[src/rtl/led_pkg.sv]
// led_pkg: mode/direction encodings, reset pattern and the one-step LED rule
// shared by led_pingpong.
package led_pkg;

    typedef enum logic {MODE_ROT_R = 1'b0, MODE_BOUNCE = 1'b1} mode_e;
    typedef enum logic {DIR_L = 1'b0, DIR_R = 1'b1} dir_e;

    localparam logic [7:0] LED_INIT = 8'h01;

    typedef struct packed {
        logic [7:0] led;
        dir_e       dir;
    } step_t;

    // Bounce reflects off either end so the lit LED never leaves the bar.
    function automatic step_t next_step(input logic [7:0] led, input dir_e dir, input mode_e mode);
        step_t s;
        s.dir = (mode == MODE_ROT_R)      ? DIR_R :
                (dir == DIR_L && led[7])  ? DIR_R :
                (dir == DIR_R && led[0])  ? DIR_L : dir;
        s.led = (mode == MODE_ROT_R)      ? {led[0], led[7:1]} :
                (dir == DIR_L && led[7])  ? 8'h40 :
                (dir == DIR_R && led[0])  ? 8'h02 :
                (dir == DIR_R)            ? led >> 1 : led << 1;
        return s;
    endfunction

endpackage

[src/rtl/key_debounce.sv]
// key_debounce: 2-flop synchronizer, stability debouncer and single-cycle
// press pulse for one active-low push button.
module key_debounce #(
    parameter int DEB_CYC = 1_000_000
) (
    input  logic clk_50m,
    input  logic rst_n,
    input  logic key_n,
    output logic press
);

    localparam int CW = $clog2(DEB_CYC);
    localparam logic [CW-1:0] DEB_LAST = CW'(DEB_CYC - 1);

    logic          r_s1, r_s2, r_lvl, r_press;
    logic [CW-1:0] r_cnt;
    logic          w_diff, w_accept;

    assign w_diff   = r_s2 != r_lvl;
    assign w_accept = w_diff && r_cnt == DEB_LAST;

    always_ff @(posedge clk_50m or negedge rst_n) begin
        if (!rst_n) begin
            r_s1    <= 1'b1;
            r_s2    <= 1'b1;
            r_lvl   <= 1'b1;
            r_cnt   <= '0;
            r_press <= 1'b0;
        end else begin
            r_s1    <= key_n;
            r_s2    <= r_s1;
            r_cnt   <= (w_diff && !w_accept) ? r_cnt + 1'b1 : '0;
            r_lvl   <= w_accept ? r_s2 : r_lvl;
            r_press <= w_accept && !r_s2;
        end
    end

    assign press = r_press;

endmodule

[src/rtl/led_pingpong.sv]
// led_pingpong: one-hot LED walker with rotate-right and bounce modes,
// stepped by a tick enable and controlled by debounced mode/pause keys.
module led_pingpong
    import led_pkg::*;
#(
    parameter int STEP_CYC = 12_500_000,
    parameter int DEB_CYC  = 1_000_000
) (
    input  logic       clk_50m,
    input  logic       rst_n,
    input  logic       key_mode_n,
    input  logic       key_pause_n,
    output logic [7:0] led,
    output logic       dir,
    output logic       mode,
    output logic       paused
);

    localparam int SW = $clog2(STEP_CYC);
    localparam logic [SW-1:0] STEP_LAST = SW'(STEP_CYC - 1);

    logic          w_mode_press, w_pause_press, w_tick;
    logic [SW-1:0] r_cnt;
    logic [7:0]    r_led;
    dir_e          r_dir;
    mode_e         r_mode;
    logic          r_paused;
    step_t         w_next;

    key_debounce #(.DEB_CYC(DEB_CYC)) u_key_mode (
        .clk_50m (clk_50m),
        .rst_n   (rst_n),
        .key_n   (key_mode_n),
        .press   (w_mode_press)
    );

    key_debounce #(.DEB_CYC(DEB_CYC)) u_key_pause (
        .clk_50m (clk_50m),
        .rst_n   (rst_n),
        .key_n   (key_pause_n),
        .press   (w_pause_press)
    );

    assign w_tick = !r_paused && r_cnt == STEP_LAST;
    assign w_next = next_step(r_led, r_dir, r_mode);

    // A press in a tick cycle lets the tick use the old mode; leaving bounce forces dir right.
    always_ff @(posedge clk_50m or negedge rst_n) begin
        if (!rst_n) begin
            r_cnt    <= '0;
            r_led    <= LED_INIT;
            r_dir    <= DIR_R;
            r_mode   <= MODE_ROT_R;
            r_paused <= 1'b0;
        end else begin
            r_cnt    <= (r_paused || w_tick) ? '0 : r_cnt + 1'b1;
            r_led    <= w_tick ? w_next.led : r_led;
            r_dir    <= (w_mode_press && r_mode == MODE_BOUNCE) ? DIR_R : w_tick ? w_next.dir : r_dir;
            r_mode   <= w_mode_press ? mode_e'(~r_mode) : r_mode;
            r_paused <= r_paused ^ w_pause_press;
        end
    end

    assign led    = r_led;
    assign dir    = r_dir;
    assign mode   = r_mode;
    assign paused = r_paused;

endmodule

[config.mk]
export PLATFORM = ihp-sg13g2
export DESIGN_NAME = led_pingpong
export DESIGN_NICKNAME = d
export VERILOG_FILES = /design/src/rtl/led_pkg.sv /design/src/rtl/key_debounce.sv /design/src/rtl/led_pingpong.sv
export SDC_FILE = /design/constraint.sdc
export NUM_CORES = 1
export LEC_CHECK = 0
export BUFFER_PORTS_ARGS = -buffer_cell sg13g2_buf_1
export CORE_ASPECT_RATIO = 1.5
export CORE_MARGIN = 35
export CORE_UTILIZATION = 45
export DETAILED_ROUTE_END_ITERATION = 6
export PLACE_DENSITY = 0.74
export SLEW_MARGIN = 10
export SYNTH_ARGS = -nofsm -noshare
export SYNTH_HDL_FRONTEND = slang
export SYNTH_SLANG_ARGS = --single-unit
[constraint.sdc]
create_clock -name clk_50m -period 1.9 [get_ports clk_50m]
set_clock_uncertainty 0.1 [all_clocks]
set_input_delay 0.285 -clock clk_50m [delete_from_list [all_inputs] [get_ports clk_50m]]
set_output_delay 0.285 -clock clk_50m [all_outputs]
set_load 0.01 [all_outputs]
## Yosys cells after proc, flatten, opt, wreduce, memory -nomap -nowiden

Cells that the tools add are included.

- Register bits: 83
- Bits of input ports: 4
- Output and inout port bits: 11
- Logic and storage cells: 57

- Add/sub/neg operators: 3
- Equal/unequal tests: 6
- Muxes and demuxes: 12
- Bitwise logic cells: 3
- Reductions and logical operators: 18

Operator list:

| cell | number |
|---|---|
| $add 20x1->20 const B | 2 |
| $eq 20x20->1 const B | 2 |
| $mux 20 | 2 |
| $mux 8 | 4 |
| $add 24x1->24 const B | 1 |
| $eq 24x24->1 const B | 1 |
| $mux 24 | 1 |
| $logic_and 1x1->1 | 10 |
| $logic_not 1->1 | 5 |
| $mux 1 | 5 |
| $ne 5x2->1 const B | 1 |
| $ne 1x1->1 | 2 |
| $not 1->1 | 2 |
| $reduce_and 2->1 | 1 |
| $reduce_bool 2->1 | 1 |
| $logic_or 1x1->1 | 1 |
| $xor 1x1->1 | 1 |

## Logic depth before layout (Yosys ltp)

- Depth after elaboration: 6
- Depth in mapped cells: 7
- Depth with buffers taken out: 5

## Cells and area by module

A second synthesis with hierarchy kept.

- Cell total of the unflattened synthesis: 415
- Area, all modules: 7460.8 µm²

By module, submodules not included:

| module | instances | cells an instance | area each (µm²) | sequential area each (µm²) |
|---|---|---|---|---|
| key_debounce | 2 | 110 | 2068.4 | 1175.7 |
| led_pingpong | 1 | 195 | 3323.9 | 1714.6 |

## Least setup slack after synthesis

Ideal clock, no wire load.

- Path kind: register to register
- From: register u_key_mode.r_cnt[0]
- To: register u_key_mode.r_cnt[11]
- Setup time: 0.120 ns
- Arrival: 1.103 ns
- Data required time: 1.680 ns
- Path slack: 0.578 ns
- Cell stages (with the launch flop): 7
- Buffers on the path: 1
- Period minus slack after synthesis: 1.322 ns
- Path through: dfrbpq_1 > nand4_1 > nor3_2 > nand4_1 > nand2_2 > buf_8 > nor2_1

- Cells in the longest elaborated chain, start to end: 5
- Elaborated cells between the ends (all ways): 6
- Classes of those cells: add/sub (1); eq/ne (1); mux (1); reduce/logical (3)

Ends and longest elaborated chain:

| what | RTL line | text |
|---|---|---|
| start, declared | key_debounce.sv:16 | `logic [CW-1:0] r_cnt;` |
| start signal, assigned | key_debounce.sv:32 | `r_cnt <= (w_diff && !w_accept) ? r_cnt + 1'b1 : '0;` |
| branches (longest 4 deep; another with $add 20x1->20) | n/a |  |
| $mux 20 (*) | key_debounce.sv:32 |  |

Every way passes the cells marked *.
A chain may end at the register's enable or synchronous reset.

## Final worst setup path

- From: register r_cnt[0]
- To: register r_cnt[19]

- Cells in the longest elaborated chain, start to end: 4
- Elaborated cells between the ends (all ways): 5
- Classes of those cells: add/sub (1); eq/ne (1); mux (1); reduce/logical (2)

Ends and longest elaborated chain:

| what | RTL line | text |
|---|---|---|
| start, declared | led_pingpong.sv:23 | `logic [SW-1:0] r_cnt;` |
| start signal, assigned | led_pingpong.sv:56 | `r_cnt <= (r_paused \|\| w_tick) ? '0 : r_cnt + 1'b1;` |
| branches (longest 3 deep; another with $add 24x1->24) | n/a |  |
| $mux 24 (*) | led_pingpong.sv:56 |  |

Marked as above.

==> flow_summary.json <==
{
  "dr_wl_metal4_um": 239,
  "synth_top_area_share_pct": 56.2,
  "hold_viol_final": 0,
  "h-tree-depth": 4,
  "wl_metal2_um": 6320,
  "first_iter_violations": 136,
  "multi_input_area_mm2": 0.00296,
  "core_area_mm2": 0.0156,
  "report.final.slew_viol_count": 0,
  "cts_made_buffers": 17,
  "die_w_um": 174,
  "synth_nets": 405,
  "cp_common_cell": "nand4_1",
  "start_kind": "register",
  "remaining_drc_errors": 0,
  "firstDrtPassIters": 4,
  "crit_path_top_delay_cell": "nand4_1",
  "grt_pass1_wl_um": 17100,
  "start_util_pct": 46.4,
  "path_clk_slew_ps": 30,
  "tap_cells": 0,
  "hold_depth": 0,
  "area_delta_synth_final_pct": 14.8,
  "finalSetupTns_ps": 0,
  "synth_top_area_cell": "dfrbpq_1",
  "fill_cells": 838,
  "routedWlPerCell_um": 22.0,
  "netlist_area_mm2": 0.00724,
  "net-switching-power_mw": 0.607,
  "pwr-share-seq_pct": 55.7,
  "endpoint_kind": "register",
  "pwr-share-comb_pct": 1.2,
  "cts_sinks": 83,
  "sw_frac_of_total_pct": 14.2,
  "num_vias": 2907,
  "fin_crit_sh_pct": 90.5,
  "arrival_ps": 1790,
  "post-synth-top-count-cell": "dfrbpq_1",
  "dp.cells": 436,
  "worstPathMaxFanout": 8,
  "leakage_nw": 503,
  "synth_ff_type": "dfrbpq_1",
  "drive_gt1_share_pct": 4.91,
  "clkPwrFrac_pct": 43.1,
  "slew_headroom_pct": 86.8,
  "grt_remaining_overflow": 0,
  "synth_area_leaders": "dfrbpq_1 56%, nor2_1 7.3%, xor2_1 6.6%",
  "reg2reg_depth": 6,
  "ant_nets": 0,
  "drv_fanout": 1,
  "drt_wl_total_um": 10300,
  "row_count": 40,
  "final_net_count": 461,
  "port_buffers": 14,
  "final-setup-viol-count": 0,
  "viasPerCell": 6.21,
  "syn_avg_cell_area_um2": 18.0,
  "fmax_mhz": 582,
  "yosys_warnings": 1,
  "worstMarginPinSlew_ps": 332,
  "hold_buffers": 2,
  "yosysSeqAreaShare_pct": 56.2,
  "hpwlAfterDp_um": 7520,
  "seq_area_mm2": 0.00407,
  "internal_power_mw": 3.66,
  "die_h_um": 225,
  "highest_layer": "Metal4",
  "cts_tree": "built",
  "rsz0062_at_grt": "false",
  "critPathKind": "reg2reg",
  "antenna_cells": 0,
  "synthCells": 401,
  "stdcell_count": 468,
  "outcome": "finished, violations left",
  "insertion_delay_ps": 300,
  "grt.total_usage_pct": 3.73,
  "ir_drop_mv": 3.94,
  "worstHoldPathType": "reg2reg",
  "post-route-min-period_ps": 1720,
  "grt_pass1_vias": 2841,
  "worstPathRequired_ps": 1970,
  "cts_resized": 0,
  "failed_checks": "max-fanout violations",
  "ys_seq_elements": 83,
  "gp_congestion": 0.476,
  "cts_root_buf": "buf_8",
  "cts_buffer_depth": 2,
  "critical_path.max_stage_delay_ps": 350,
  "yosysUniqueCellTypes": 33,
  "crit_chain": "nand4_1 > nor4_1 > nand4_1 > nand2b_2 > buf_1 > nor2_1",
  "maxCapViolations": 0,
  "power.density_mw_per_mm2": 514,
  "synthTopCellsByCount": "83 x dfrbpq_1, 73 x nor2_1, 38 x nand2_1",
  "dieArea_mm2": 0.0391,
  "cts_setup_buffers": 0,
  "grt_max_degree": 17,
  "dr_wl_metal3_um": 3720,
  "antenna_found_initial": 0,
  "ios": 15
}
path summary, 6_finish.rpt:
check | from | end | slack (ps)
setup / recovery | r_cnt[0] | r_cnt[19] | 180
hold / removal | u_key_pause.r_s1 | u_key_pause.r_s2 | 100
setup reg to reg | r_cnt[0] | r_cnt[19] | 180
hold reg to reg | u_key_pause.r_s1 | u_key_pause.r_s2 | 100
max in group asynchronous | rst_n | u_key_mode.r_cnt[11] | 1090
min in group asynchronous | rst_n | u_key_mode.r_cnt[6] | 300
routing by layer:
layer,global-route usage (%),vias to the layer above
Metal3,4.78,58
Metal4,0,0
Metal2,10.8,1314
Metal5,0,-
Metal1,-,1535
flip-flops by register name, summed over array words and instances (netlist names):
name,count
u_key_pause.press,1
u_key_mode.press,1
u_key_mode.r_s2,1
dir,1
mode,1
u_key_pause.r_lvl,1
r_cnt,24
paused,1
u_key_mode.r_lvl,1
u_key_pause.r_cnt,20
u_key_mode.r_cnt,20
u_key_mode.r_s1,1
u_key_pause.r_s1,1
u_key_pause.r_s2,1
led,8
stage by stage:
step | total power, mW | instance area, um^2 | setup slack, ps | hold WS [ps] | utilization [%]
2_1_floorplan | 2.42 | 7240 | 578 | 83.6 | -
3_3_place_gp | 2.45 | 7460 | 357 | 87.2 | 47.8
3_5_place_dp | 2.45 | 7460 | 233 | 88.3 | 47.8
4_1_cts | 4.30 | 8310 | 219 | 96.6 | 53.3
5_1_grt | 4.38 | 8310 | 57.3 | 99.1 | 53.3
6_report | 4.27 | 8310 | 181 | 95.8 | 53.3
critical path, delay by kind of cell, from the launching register on:
kind | cells | cell delay [ps]
DFF | 1 | 240
and+or+nand+nor | 5 | 1070
buffers and inverters | 1 | 190
power groups by stage:
stage	clock [mW]	sequential, mW	combinational, mW
floorplan	0	2.40	0.0182
global placement	0	2.40	0.0499
detailed placement	0	2.40	0.0507
CTS	1.87	2.38	0.0540
global route	1.95	2.38	0.0592
finish	1.84	2.38	0.0527
kinds of logic (layout without fill, tap and decap cells):
| group | count (synthesis) | in the layout | share of synthesized area, % |
|---|---|---|---|
| AND/OR/NAND/NOR | 203 | 203 | 24.6 |
| flip-flops | 83 | 83 | 56.2 |
| XOR/XNOR | 64 | 64 | 12.8 |
| buffers and inverters | 30 | 97 | 2.93 |
| AO/OA/AOI/OAI | 15 | 15 | 1.96 |
| multiplexers | 6 | 6 | 1.50 |
area by class of cell:
class / instances / area share (%)
clock buffers: 17 / 9.02
repair buffers: 46 / 4.24
multi-input cells: 288 / 35.6
flip-flops and latches: 83 / 48.9
inverters: 21 / 1.38
clock inverters: 13 / 0.852
layout by cell type, fill, tap and decap left out, types with 11 or more instances in the layout:
cell type,netlist,routed
nand3_1,25,25
dfrbpq_1,83,83
xnor2_1,31,31
nor3_1,12,12
nor4_1,11,11
nand2_1,38,38
inv_1,21,34
buf_1,2,44
buf_16,0,16
xor2_1,33,33
nand4_1,19,19
nor2_1,73,73
Note: power is estimated with default switching activity, not from simulation.
